==> src/rtl/layer3_pkg.sv <==
`default_nettype none
// ---------------------------------------------------------------------------
// layer3_pkg : shared constants and state encoding for layer3_argmax
// Rev 1.0
// ---------------------------------------------------------------------------
package layer3_pkg;

  localparam int NUM_IN = 16;
  localparam int WIDTH  = 16;
  localparam int IDX_W  = 4;

  typedef enum logic [1:0] {
    IDLE = 2'd0,
    SCAN = 2'd1,
    DONE = 2'd2
  } state_t;

endpackage
`default_nettype wire

==> src/rtl/argmax_cmp.sv <==
`default_nettype none
// ---------------------------------------------------------------------------
// argmax_cmp : signed "candidate > best" compare with value/index select
// Rev 1.0
// ---------------------------------------------------------------------------
module argmax_cmp #(
  parameter int WIDTH = 16
) (
  input  logic [WIDTH-1:0]              cand_val,
  input  logic [layer3_pkg::IDX_W-1:0]  cand_idx,
  input  logic [WIDTH-1:0]              best_val,
  input  logic [layer3_pkg::IDX_W-1:0]  best_idx,
  output logic [WIDTH-1:0]              sel_val,
  output logic [layer3_pkg::IDX_W-1:0]  sel_idx
);

  logic gt;

  // Strictly greater keeps the earlier (lower) index on ties.
  assign gt      = $signed(cand_val) > $signed(best_val);
  assign sel_val = gt ? cand_val : best_val;
  assign sel_idx = gt ? cand_idx : best_idx;

endmodule
`default_nettype wire

==> src/rtl/layer3_argmax.sv <==
`default_nettype none
// ---------------------------------------------------------------------------
// layer3_argmax : sequential argmax over 16 snapshotted signed activations
// Rev 1.0
// ---------------------------------------------------------------------------
module layer3_argmax #(
  parameter int WIDTH  = 16,
  parameter int NUM_IN = 16
) (
  input  logic                             clk,
  input  logic                             reset,
  input  logic [WIDTH-1:0]                 N0x,
  input  logic [WIDTH-1:0]                 N1x,
  input  logic [WIDTH-1:0]                 N2x,
  input  logic [WIDTH-1:0]                 N3x,
  input  logic [WIDTH-1:0]                 N4x,
  input  logic [WIDTH-1:0]                 N5x,
  input  logic [WIDTH-1:0]                 N6x,
  input  logic [WIDTH-1:0]                 N7x,
  input  logic [WIDTH-1:0]                 N8x,
  input  logic [WIDTH-1:0]                 N9x,
  input  logic [WIDTH-1:0]                 N10x,
  input  logic [WIDTH-1:0]                 N11x,
  input  logic [WIDTH-1:0]                 N12x,
  input  logic [WIDTH-1:0]                 N13x,
  input  logic [WIDTH-1:0]                 N14x,
  input  logic [WIDTH-1:0]                 N15x,
  input  logic                             start,
  output logic                             busy,
  output logic                             done,
  output logic [layer3_pkg::IDX_W-1:0]     class_idx,
  output logic [WIDTH-1:0]                 max_val
);

  import layer3_pkg::*;

  localparam logic [IDX_W-1:0] LAST_IDX = IDX_W'(NUM_IN - 1);

  state_t            state;
  logic [WIDTH-1:0]  in_vec [NUM_IN];
  logic [WIDTH-1:0]  snap   [NUM_IN];
  logic [WIDTH-1:0]  best;
  logic [IDX_W-1:0]  best_idx;
  logic [IDX_W-1:0]  cnt;
  logic [WIDTH-1:0]  sel_val;
  logic [IDX_W-1:0]  sel_idx;

  assign in_vec[0]  = N0x;
  assign in_vec[1]  = N1x;
  assign in_vec[2]  = N2x;
  assign in_vec[3]  = N3x;
  assign in_vec[4]  = N4x;
  assign in_vec[5]  = N5x;
  assign in_vec[6]  = N6x;
  assign in_vec[7]  = N7x;
  assign in_vec[8]  = N8x;
  assign in_vec[9]  = N9x;
  assign in_vec[10] = N10x;
  assign in_vec[11] = N11x;
  assign in_vec[12] = N12x;
  assign in_vec[13] = N13x;
  assign in_vec[14] = N14x;
  assign in_vec[15] = N15x;

  argmax_cmp #(
    .WIDTH (WIDTH)
  ) u_cmp (
    .cand_val (snap[cnt]),
    .cand_idx (cnt),
    .best_val (best),
    .best_idx (best_idx),
    .sel_val  (sel_val),
    .sel_idx  (sel_idx)
  );

  always_ff @(posedge clk or negedge reset) begin
    if (!reset) begin
      state     <= IDLE;
      busy      <= 1'b0;
      done      <= 1'b0;
      class_idx <= '0;
      max_val   <= '0;
      cnt       <= '0;
      best      <= '0;
      best_idx  <= '0;
      for (int i = 0; i < NUM_IN; i++) begin
        snap[i] <= '0;
      end
    end else begin
      done <= 1'b0;
      case (state)
        IDLE: begin
          if (start) begin
            for (int i = 0; i < NUM_IN; i++) begin
              snap[i] <= in_vec[i];
            end
            best     <= in_vec[0];
            best_idx <= '0;
            cnt      <= IDX_W'(1);
            state    <= SCAN;
            busy     <= 1'b1;
          end
        end
        SCAN: begin
          best     <= sel_val;
          best_idx <= sel_idx;
          // Leave before incrementing so cnt never wraps past the last node.
          if (cnt == LAST_IDX) begin
            state <= DONE;
          end else begin
            cnt <= cnt + IDX_W'(1);
          end
        end
        DONE: begin
          class_idx <= best_idx;
          max_val   <= best;
          done      <= 1'b1;
          busy      <= 1'b0;
          state     <= IDLE;
        end
        default: begin
          state <= IDLE;
          busy  <= 1'b0;
        end
      endcase
    end
  end

endmodule
`default_nettype wire
==> config.mk <==
export PLATFORM = asap7
export DESIGN_NAME = layer3_argmax
export DESIGN_NICKNAME = d
export VERILOG_FILES = /design/src/rtl/layer3_pkg.sv /design/src/rtl/argmax_cmp.sv /design/src/rtl/layer3_argmax.sv
export SDC_FILE = /design/constraint.sdc
export NUM_CORES = 1
export LEC_CHECK = 0
export BUFFER_PORTS_ARGS = -buffer_cell BUFx4_ASAP7_75t_R
export CORE_UTILIZATION = 50
export CORNER = BC
export CTS_CLUSTER_DIAMETER = 25
export DETAILED_ROUTE_END_ITERATION = 8
export PLACE_DENSITY = 0.73
export REMOVE_ABC_BUFFERS = 1
export SETUP_SLACK_MARGIN = 30.0
export SLEW_MARGIN = 20
export SYNTH_ARGS = -nofsm -noshare
export SYNTH_HDL_FRONTEND = slang
export SYNTH_SLANG_ARGS = --single-unit
export TNS_END_PERCENT = 20
==> constraint.sdc <==
# times in ps, capacitances in fF
create_clock -name clk -period 650 [get_ports clk]
set_clock_uncertainty 20 [all_clocks]
set_input_delay 65 -clock clk [delete_from_list [all_inputs] [get_ports clk]]
set_output_delay 65 -clock clk [all_outputs]
set_load 1 [all_outputs]
==> asap7_excerpts/config.mk <==
# Some lines of asap7/config.mk
# The design's config.mk overrides what is set with ?=.
export DONT_USE_CELLS          = *x1p*_ASAP7* *xp*_ASAP7*
export DONT_USE_CELLS          += SDF* ICG*
export PLACE_DENSITY ?= 0.60
export MIN_ROUTING_LAYER       ?= M2
export MIN_CLK_ROUTING_LAYER   ?= M4
export MAX_ROUTING_LAYER       ?= M7
==> asap7_excerpts/tech.lef <==
# Some lines of asap7/lef/asap7_tech_1x_201209.lef
LAYER M2
  TYPE ROUTING ;
  DIRECTION HORIZONTAL ;
  WIDTH 0.018 ;
  PITCH 0.045 0.036 ;
END M2
LAYER M3
  TYPE ROUTING ;
  DIRECTION VERTICAL ;
  PITCH 0.036 ;
  WIDTH 0.018 ;
END M3
LAYER M4
  TYPE ROUTING ;
  DIRECTION HORIZONTAL ;
  PITCH 0.048 ;
  WIDTH 0.024 ;
END M4
LAYER M5
  TYPE ROUTING ;
  DIRECTION VERTICAL ;
  PITCH 0.048 ;
  WIDTH 0.024 ;
END M5
LAYER M6
  TYPE ROUTING ;
  DIRECTION HORIZONTAL ;
  PITCH 0.064 ;
  WIDTH 0.032 ;
END M6
LAYER M7
  TYPE ROUTING ;
  DIRECTION VERTICAL ;
  PITCH 0.064 ;
  WIDTH 0.032 ;
  TYPE ROUTING ;
  DIRECTION VERTICAL ;
END M7
# Some lines of asap7/lef/asap7sc7p5t_28_R_1x_220121a.lef
SITE asap7sc7p5t
  CLASS CORE ;
  SIZE 0.054 BY 0.270 ;
END asap7sc7p5t
==> asap7_excerpts/setRC.tcl <==
# Some lines of asap7/setRC.tcl
# kohm/um and fF/um, for estimates until the routed wires are extracted.
set_layer_rc -layer M2 -resistance 4.62311E-02 -capacitance 1.84542E-01
set_layer_rc -layer M3 -resistance 3.63251E-02 -capacitance 1.53955E-01
set_layer_rc -layer M4 -resistance 2.03083E-02 -capacitance 1.89434E-01
set_layer_rc -layer M5 -resistance 1.93005E-02 -capacitance 1.71593E-01
set_layer_rc -layer M6 -resistance 1.18619E-02 -capacitance 1.76146E-01
set_layer_rc -layer M7 -resistance 1.25311E-02 -capacitance 1.47030E-01
set_wire_rc -signal -resistance 3.23151E-02 -capacitance 1.73323E-01
set_wire_rc -clock -resistance 5.13971E-02 -capacitance 1.44549E-01
==> asap7_excerpts/cells.lib <==
/* An excerpt, not the whole library; the values are those that the flow read. It holds, for a
   selection of cell families, the type with the most total area after synthesis. Some cells of the
   worst setup path after layout are included. Some of that path's arcs have their delay table, with
   only the index points near the path's slews and loads. Where several tables fit an arc's edges,
   the slowest sets its delay; tables that set no delay on this path are left out. Further tables
   are examples, with their first few index points only. All files have the units and conditions of
   the first. Everything else is left out. */
/* asap7/lib/NLDM/asap7sc7p5t_AO_RVT_FF_nldm_211120.lib.gz */
library (asap7sc7p5t_AO_RVT_FF_nldm_211120) {
  delay_model : table_lookup;
  capacitive_load_unit (1,ff);
  leakage_power_unit : "1pW";
  time_unit : "1ps";
  voltage_unit : "1V";
  nom_temperature : 0;
  nom_voltage : 0.77;
  operating_conditions (PVT_0P77V_0C) {
    process : 1;
    temperature : 0;
    voltage : 0.77;
  }
  lu_table_template (delay_template_7x7_x1) {
    variable_1 : input_net_transition;
    variable_2 : total_output_net_capacitance;
  }
  cell (AO21x1_ASAP7_75t_R) {
    area : 0.08748;
    leakage_power () {
      value : 82.0151;
    }
    pin (Y) {
      direction : output;
      function : "(A1 * A2) + (B)";
    }
    pin (A1) {
      direction : input;
      capacitance : 0.620008;
    }
    pin (A2) {
      direction : input;
      capacitance : 0.634173;
    }
    pin (B) {
      direction : input;
      capacitance : 0.634463;
    }
  }
  cell (AO221x1_ASAP7_75t_R) {
    area : 0.1458;
    pin (Y) {
      direction : output;
      function : "(A1 * A2) + (B1 * B2) + (C)";
      timing () {
        related_pin : "A2";
        timing_sense : positive_unate;
        timing_type : combinational;
        when : "(A1 * !B1 * !B2 * !C)";
        cell_rise (delay_template_7x7_x1) {
          index_1 ("20, 40");
          index_2 ("0.72, 1.44");
          values ( \
            "22.6326, 25.187", \
            "25.9427, 28.5417" \
          );
        }
      }
    }
    pin (A1) {
      direction : input;
      capacitance : 0.524398;
    }
    pin (A2) {
      direction : input;
      capacitance : 0.490212;
    }
    pin (B1) {
      direction : input;
      capacitance : 0.570435;
    }
    pin (B2) {
      direction : input;
      capacitance : 0.537586;
    }
    pin (C) {
      direction : input;
      capacitance : 0.534412;
    }
  }
}
/* asap7/lib/NLDM/asap7sc7p5t_OA_RVT_FF_nldm_211120.lib.gz */
library (asap7sc7p5t_OA_RVT_FF_nldm_211120) {
  lu_table_template (delay_template_7x7_x1) {
    variable_1 : input_net_transition;
    variable_2 : total_output_net_capacitance;
  }
  cell (OA211x2_ASAP7_75t_R) {
    area : 0.11664;
    pin (Y) {
      direction : output;
      function : "(A1 * B * C) + (A2 * B * C)";
      timing () {
        related_pin : "C";
        timing_sense : positive_unate;
        timing_type : combinational;
        when : "(A1 * A2 * B)";
        cell_fall (delay_template_7x7_x1) {
          index_1 ("80, 160");
          index_2 ("1.44, 2.88");
          values ( \
            "51.105, 54.2167", \
            "68.6112, 72.0345" \
          );
        }
      }
    }
    pin (A1) {
      direction : input;
      capacitance : 0.541166;
    }
    pin (A2) {
      direction : input;
      capacitance : 0.570419;
    }
    pin (B) {
      direction : input;
      capacitance : 0.437017;
    }
    pin (C) {
      direction : input;
      capacitance : 0.447261;
    }
  }
}
/* asap7/lib/NLDM/asap7sc7p5t_SIMPLE_RVT_FF_nldm_211120.lib.gz */
library (asap7sc7p5t_SIMPLE_RVT_FF_nldm_250407) {
  lu_table_template (delay_template_7x7) {
    variable_1 : input_net_transition;
    variable_2 : total_output_net_capacitance;
  }
  cell (AND2x2_ASAP7_75t_R) {
    area : 0.08748;
    cell_leakage_power : 91.3895;
    leakage_power () {
      value : 91.3895;
    }
    pin (Y) {
      direction : output;
      function : "(A * B)";
    }
    pin (A) {
      direction : input;
      capacitance : 0.565527;
    }
    pin (B) {
      direction : input;
      capacitance : 0.577011;
    }
  }
  cell (AND5x1_ASAP7_75t_R) {
    area : 0.11664;
    pin (Y) {
      direction : output;
      function : "(A * B * C * D * E)";
      timing () {
        related_pin : "C";
        timing_sense : positive_unate;
        timing_type : combinational;
        cell_fall (delay_template_7x7) {
          index_1 ("20, 40");
          index_2 ("5.76, 11.52, 23.04");
          values ( \
            "32.3485, 45.7583, 72.4245", \
            "37.6643, 51.0844, 77.7574" \
          );
        }
      }
    }
    pin (A) {
      direction : input;
      capacitance : 0.565781;
    }
    pin (B) {
      direction : input;
      capacitance : 0.521039;
    }
    pin (C) {
      direction : input;
      capacitance : 0.519626;
    }
    pin (D) {
      direction : input;
      capacitance : 0.519304;
    }
    pin (E) {
      direction : input;
      capacitance : 0.560405;
    }
  }
  cell (NOR2x1_ASAP7_75t_R) {
    area : 0.08748;
    cell_leakage_power : 45.8729;
    leakage_power () {
      value : 45.8729;
    }
    pin (Y) {
      direction : output;
      function : "(!A * !B)";
    }
    pin (A) {
      direction : input;
      capacitance : 1.08944;
    }
    pin (B) {
      direction : input;
      capacitance : 1.10419;
    }
  }
}
/* asap7/lib/NLDM/asap7sc7p5t_SEQ_RVT_FF_nldm_220123.lib */
library (asap7sc7p5t_SEQ_RVT_FF_nldm_220123) {
  lu_table_template (delay_template_7x7) {
    variable_1 : input_net_transition;
    variable_2 : total_output_net_capacitance;
  }
  power_lut_template (passive_power_template_7x1) {
    variable_1 : input_transition_time;
  }
  cell (DFFASRHQNx1_ASAP7_75t_R) {
    area : 0.37908;
    leakage_power () {
      value : 190.671;
    }
    pin (QN) {
      direction : output;
      function : "IQN";
      timing () {
        related_pin : "CLK";
        timing_sense : non_unate;
        timing_type : rising_edge;
        cell_rise (delay_template_7x7) {
          index_1 ("10, 20, 40");
          index_2 ("2.88, 5.76, 11.52");
          values ( \
            "47.8334, 57.5094, 74.0094", \
            "50.5411, 60.2201, 76.7139", \
            "54.4694, 64.1477, 80.6348" \
          );
        }
      }
    }
    pin (CLK) {
      direction : input;
      capacitance : 0.503152;
      internal_power () {
        when : "(!D * !RESETN * !SETN * !QN)";
        rise_power (passive_power_template_7x1) {
          index_1 ("5, 10, 20");
          values ( \
            "0.3345, 0.32966, 0.324972" \
          );
        }
      }
    }
    pin (D) {
      direction : input;
      capacitance : 0.623429;
    }
    pin (RESETN) {
      direction : input;
      capacitance : 0.802909;
    }
    pin (SETN) {
      direction : input;
      capacitance : 1.16446;
    }
    ff (IQN,IQNN) {
      clear : "!SETN";
      clocked_on : "CLK";
      next_state : "!D";
      preset : "!RESETN";
    }
  }
}
# == Yosys cells after proc, flatten, opt, wreduce, memory -nomap -nowiden ==
# Cells that the tools add are included.
# Widths: inputs -> output; s select.
# word_totals
regBits,304
in_bits,259
out_inout_bits,22
word_cells,61
# op_classes
addsub,1
order_cmp,2
eq_ne,7
n_mux,18
bitwise_logic,2
n_reduce_logical,7
# ops
operator,n
$bmux 16 s4,1
$mux 16,4
$pmux 16 s2,1
$gt 16x16->1,1
$mux 4,4
$pmux 4 s2,2
$ne 2x2->1 const B,3
$reduce_and 2->1,3
$reduce_and 3->1,2
$ge 5x5->1 const B,1
$not 4->5,1
$add 4x1->4 const B,1
$eq 4x4->1 const B,1
$mux 2,2
$pmux 2 s2,1
$eq 2x1->1 const B,1
$eq 2x2->1 const B,1
$logic_not 2->1,1
$mux 1,2
$ne 2x1->1 const B,1
$pmux 1 s2,1
$reduce_bool 2->1,1
$not 1->1,1

# == Depth between registers and ports, before layout ==
# depth
depth_word,7
ltp_mapped,15
ltp_nobuf,11

# == Cells and area by module ==
# A second synthesis with hierarchy kept.
# hier_totals
hier_cells,1693
area_unflattened_um2,235.350
# by_module_without_submodules
mod,instances,cells_per_inst,area_each_um2,seq_area_each_um2
layer3_argmax,1,1587,224.794,115.240
argmax_cmp,1,106,10.556,0.000

# == Least setup slack after synthesis ==
# No wires, ideal clock.
# synth_timing
path_type,register to register
start,register cnt[2]
end,register best[6]
setup_ps,14.9
t_arrival_ps,333.8
required_ps,615.1
path_slack_ps,281.3
path_stages_with_launch,14
path_buffers,2
period_less_slack_ps,368.7
path_cell_list,DFFASRHQNx1 > INVx2 > AND2x2 > BUFx2 > AOI22x1 > AO33x2 > AO221x1 > OR5x1 > OR2x2 > AO211x2 > NAND2x1 > BUFx2 > AND3x1 > AO221x1
# synth_between
elab_chain_len,7
word_cells_on_any_way,9
classes_between,order compare (1); eq/ne (1); mux (5); bitwise (1); reduce/logical (1)
# synth_lines
item,line,rtl
start: declaration,layer3_argmax.sv:44,logic [IDX_W-1:0] cnt;
start signal: assignment,layer3_argmax.sv:111,cnt <= cnt + IDX_W'(1);
$not 4->5 (not written as such) *,layer3_argmax.sv:68,".cand_val (snap[cnt]),"
$bmux 16 s4 *,layer3_argmax.sv:68,
$mux 16 (not written as such) * (2 in series),layer3_argmax.sv:68,
$gt 16x16->1,argmax_cmp.sv:20,assign gt = $signed(cand_val) > $signed(best_val);
$ne 2x1->1 (no line),n/a,
$reduce_and 3->1 (no line),n/a,
end signal: assignment,layer3_argmax.sv:97,best <= in_vec[0];
end signal: assignment,layer3_argmax.sv:105,best <= sel_val;
end: declaration,layer3_argmax.sv:42,logic [WIDTH-1:0] best;
# Mark *: on every way between the ends. The rest lies on a longest branch, timed or not. The select of a mux whose other input is x is not followed.
# A chain may end at the register's enable or synchronous reset.

# == Worst setup path in the final report ==
# layout_timing
start,register cnt[0]
end,register best_idx[2]
# layout_between
elab_chain_len,7
# layout_lines
item,line,rtl
$not 4->5 (not written as such),layer3_argmax.sv:68,
$bmux 16 s4,layer3_argmax.sv:68,
$mux 16 (not written as such) (2 in series),layer3_argmax.sv:68,
$gt 16x16->1,argmax_cmp.sv:20,
$ne 2x1->1 (no line),n/a,
$reduce_and 3->1 (no line),n/a,
end signal: assignment,layer3_argmax.sv:106,best_idx <= sel_idx;
end: declaration,layer3_argmax.sv:43,logic [IDX_W-1:0] best_idx;
# No other way between the ends. The select of a mux whose other input is x is not followed.

# == The excerpt's cells in the synthesized netlist ==
# synth_cells_by_type
cell,n,total_area_um2
DFFASRHQNx1,304,115.240
AO21x1,360,31.493
NOR2x1,233,20.383
AND2x2,142,12.422
OA211x2,47,5.482
AO221x1,27,3.937
AND5x1,3,0.350
other types (37),560,50.141
all cells,1676,239.447

# == Worst setup path after layout, arc by arc ==
# With extracted wires. A load is pins plus wire; the timer also models wire resistance, so a delay can differ from the table's value at that load.
# layout_path_start
path_type,register to register
launch_clock_arrival_ps,68.0
# layout_arcs
cell,arc,edges,wire_delay_in_ps,in_slew_ps,load_cap_fF,arc_delay_ps
DFFASRHQNx1,CLK to QN,rise to rise,0.0,16.2,3.98,53.1
INVx4,A to Y,rise to fall,0.2,34.6,46.37,27.9
BUFx16f,A to Y,fall to fall,28.3,110.0,53.06,36.5
OA211x2,C to Y,fall to fall,45.3,143.8,1.79,65.8
OR3x1,B to Y,fall to fall,0.5,16.1,1.20,23.3
OA211x2,B to Y,fall to fall,0.1,11.9,2.81,30.3
OR3x1,B to Y,fall to fall,0.5,16.7,0.63,21.4
AND5x1,D to Y,fall to fall,0.0,8.6,3.40,23.7
AND5x1,C to Y,fall to fall,0.5,20.7,2.60,25.1
AO31x2,A3 to Y,fall to fall,0.3,16.4,2.53,19.2
NOR2x1,B to Y,fall to rise,0.2,12.2,13.60,40.8
AO22x1,B2 to Y,rise to rise,1.1,85.1,2.52,33.8
AO221x1,A2 to Y,rise to rise,0.3,20.9,0.74,22.8
# layout_capture
t_arrival_ps,569.1
required_ps,679.5
path_slack_ps,110.4

==> results.txt <==
- In this run the worst path has a maximum fanout of a little over 60.
- Longest Clk Path Bufs: 3
- Inserted Clock Buffers: 18
- The first TritonRoute pass finished after 4 iterations.
- Cell type with the highest aggregate area in the netlist: DFFASRHQNx1_ASAP7_75t_R
* Number of storage elements in the synthesis netlist: 304
- Largest net degree at the start of global routing: 145
- The design draws about 4.6 mW.
- H-tree lvl count: 1
* Die height: approximately 24 um
* Portion of the clock cycle consumed by the worst path in the final layout: 0.830
* Count of unresolved DRC violations after routing: 0
- The floorplan has 80 rows.
- For the pin with the worst max-slew slack, the measured transition is 239 ps.
- Critical path class: reg2reg
- The path class of the tightest hold or removal check is in2reg.
* Worst-case reg-to-reg path depth: 12
* Most common cell after layout, fill and taps aside: AO21x1_ASAP7_75t_R
- Via count: 18.8k
* Setup repair after global routing missed its margin: no
* Floorplan die area: between 500 and 600 um2
* Final RePlAce weighted congestion: 0.559
- Measured along the x axis, the die boundary spans 23.9 um.
* Leading cell types in the layout, fill and taps excluded: 360 x AO21x1_ASAP7_75t_R, 304 x DFFASRHQNx1_ASAP7_75t_R, 304 x TIEHIx1_ASAP7_75t_R, 279 x BUFx4_ASAP7_75t_R, 233 x NOR2x1_ASAP7_75t_R
- The share of synthesized area in the top cell type comes to 0.481.
- Synthesis-to-finish area growth: 25.9%
- HPWL after detailed placement: 3.93 mm
- Post-synth design cell area: between 200 and 250 um2
* Cells on Worst Hold Path: 3
- At the placement stage, the worst setup path has a slack of 162 ps.
- After synthesis, the netlist uses 44 different library cells.
- The analysis attributes to cell leakage a power of 150 nW.
- Outcome: complete, no violations
- The net count of the finished layout is 2648.
- Worst reg2reg startpoint: cnt[0]
* Fraction of final layout cells sized beyond drive strength 1: 0.336
- Summed over all layers, the routed wires come to 5.93 mm.
* First-pass GRT wire length: between 9 and 10 mm
- The detailed router finished its first iteration with 567 violations.
- Count of buffers added by post-CTS timing repair for setup: 0
- STA classifies the critical path startpoint as a register.
* Power per cell area: 15100 mW/mm2
- Pin placement for this block handled 281 I/O pins.
* Setup slack of the critical path after layout: 110 ps
* Total Routing Usage GR: 0.123
- Among all stages on the critical path, the largest delay is contributed by OA211x2_ASAP7_75t_R.
- Number of antenna-violating nets in the routed design: 0
- Counting the fill cells in the layout gives 2416.
- After synthesis, the share of flip-flops with an asynchronous set or reset is 1.00.
* WL per Instance: 2.31 um
- In this run the clock root is driven by a BUFx8_ASAP7_75t_R.
- Max-cap violations in this run came to 0.
- Measured against its own limit, the worst slew margin works out to 0.254.
- Global route overflow: 0
- Final core utilization: 0.640
- Static timing analysis puts the maximum clock frequency at roughly 1900 MHz.
* Dominant synthesized flop cell: DFFASRHQNx1_ASAP7_75t_R
* Cells traversed along the worst timing path: INVx4 > BUFx16f > OA211x2 > OR3x1 > OA211x2 > OR3x1 > AND5x1 > AND5x1 > AO31x2 > NOR2x1 > AO22x1 > AO221x1
- Reg-to-Reg End: best_idx[2]
- Area of the core: 471 um2
- For the worst setup path, the data arrival time is 569 ps.
- Syn Inst Count: 1676
- Register area: 115 um2
- For this run, the number of Yosys warnings is 1.
- Buffers placed on the I/O ports in this run total 280.
* Slowest stage delay, CP: 66 ps
- Area of the multi-input gates: about 110 um2
- For this design, the sink count on the clock tree is roughly 300.
- Worst setup EP type: register
- Destination of the worst hold path: snap[41]
- The clock period could shrink to between 500 and 600 ps.
* Number of slew-limit violations in the final report: 0
- Vias per cell: 7.33
* Mean instance size in the synthesized netlist: 0.143 um2
* Fraction of the yosys area taken by sequential cells: 0.481
* Via count of the first global-routing pass: 17.2k
- The initial utilization of the core area, before any placement, comes to 0.508.
* Hold Startpoint: N13x[9]
- CTS tree: built
- Post-route setup TNS: 0 ps
- The number of endpoints with negative hold slack in the final report was 0.
* Max rail drop VDD: between 0.006 and 0.007 V
* Leading post-synthesis cells by cell area: DFFASRHQNx1_ASAP7_75t_R 48%, AO21x1_ASAP7_75t_R 13%, NOR2x1_ASAP7_75t_R 8.5%
- Setup slack of the most critical reg-to-reg path: 110 ps
- 0 antenna diodes ended up in the layout.
- Setup violators final: 0
- Critical path data required time: slightly below 700 ps
- The clock reaches the later pin of the worst-skew pair after 70 ps.
* Clk slew on worst S/H paths: 17 ps
## state kept, by name, summed over array words and instances, names as in the netlist
register and flops:
snap 256, busy 1, cnt 4, class_idx 4, state 2, max_val 16
best_idx 4, best 16, done 1
## cell usage after synthesis (3+ instances only)
cell type and n:
AO21x1_ASAP7_75t_R 360, DFFASRHQNx1_ASAP7_75t_R 304, NOR2x1_ASAP7_75t_R 233, AND2x2_ASAP7_75t_R 142, BUFx2_ASAP7_75t_R 102, NAND2x1_ASAP7_75t_R 101, INVx1_ASAP7_75t_R 89, OR3x1_ASAP7_75t_R 54
OA211x2_ASAP7_75t_R 47, AND3x1_ASAP7_75t_R 37, OA21x2_ASAP7_75t_R 28, AO221x1_ASAP7_75t_R 27, AO22x1_ASAP7_75t_R 21, BUFx3_ASAP7_75t_R 16, OAI21x1_ASAP7_75t_R 13, AO33x2_ASAP7_75t_R 12
AOI21x1_ASAP7_75t_R 10, AOI22x1_ASAP7_75t_R 9, OR2x2_ASAP7_75t_R 8, BUFx6f_ASAP7_75t_R 7, OR5x1_ASAP7_75t_R 7, OR4x1_ASAP7_75t_R 6, AND4x1_ASAP7_75t_R 4, NAND3x1_ASAP7_75t_R 4
AND5x1_ASAP7_75t_R 3, AOI221x1_ASAP7_75t_R 3, MAJx2_ASAP7_75t_R 3, OA22x2_ASAP7_75t_R 3, XNOR2x2_ASAP7_75t_R 3
## timing repair
action	CTS	global route
hold buffers	217	4
hold endpoints to repair	287	4
resized for setup	0	0
## kinds of logic (layout without fill, tap and decap cells)
logic type | after synthesis | in the layout | share of synthesized area
simple gates | 603 | 603 | 0.224
compound gates | 543 | 543 | 0.230
flops | 304 | 304 | 0.481
buf+inv | 219 | 641 | 0.0606
fa+ha+maj | 3 | 3 | 0.00164
xor+xnor | 3 | 3 | 0.00201
other cells | 1 | 304 | 0.000183
## through the flow
stage                     hold WS (ps)  cells  area (um2)
after floorplan                   26.1   1852         242
after detailed placement          27.2   2306         277
final                             3.74   2561         301
after global placement            27.4   2306         277
after global routing            0.0693   2561         301
after CTS                       0.0249   2555         300
## critical path, delay by kind of cell, from the launching register on
family          cells  cell delay [ps]
buf+inv             2               64
flops               1               53
simple gates        5              134
compound gates      5              172
## layer usage
layer / wire length [um] / vias to the layer above / global-route usage
M2: 2160 / 10400 / 0.302
M7: 0 / - / 0
M4: 664 / 196 / 0.0249
M3: 2850 / 1385 / 0.250
M6: 0 / 0 / 0
M1: - / 6826 / -
M5: 247 / 0 / 0.0292
## how the worst max path moves through the flow
| stage | startpoint | to | slack, ps | cells past startpoint |
|---|---|---|---|---|
| after floorplan | state[1] | best[14] | -759 | 5 |
| after global placement | cnt[1] | best_idx[2] | 172 | 10 |
| after detailed placement | cnt[1] | best_idx[1] | 162 | 10 |
| after CTS | cnt[1] | best_idx[1] | 155 | 10 |
| after global routing | cnt[0] | best_idx[2] | 122 | 12 |
| final | cnt[0] | best_idx[2] | 110 | 12 |
## power breakdown
group	switching, mW	total [mW]	internal, mW
registers	0.263	1.47	1.21
logic	1.24	2.53	1.28
clock network	0.252	0.556	0.305
## area by class of cell
class                      instances  area share
sequential                       304       0.382
multi-input combinational       1152       0.364
timing repair buffer             517       0.156
tie                              304      0.0441
clock buffer                      30      0.0238
tap                              160      0.0155
inverter                          92      0.0137
clock inverter                     2    0.000484
(Power assumes the default switching activity.)
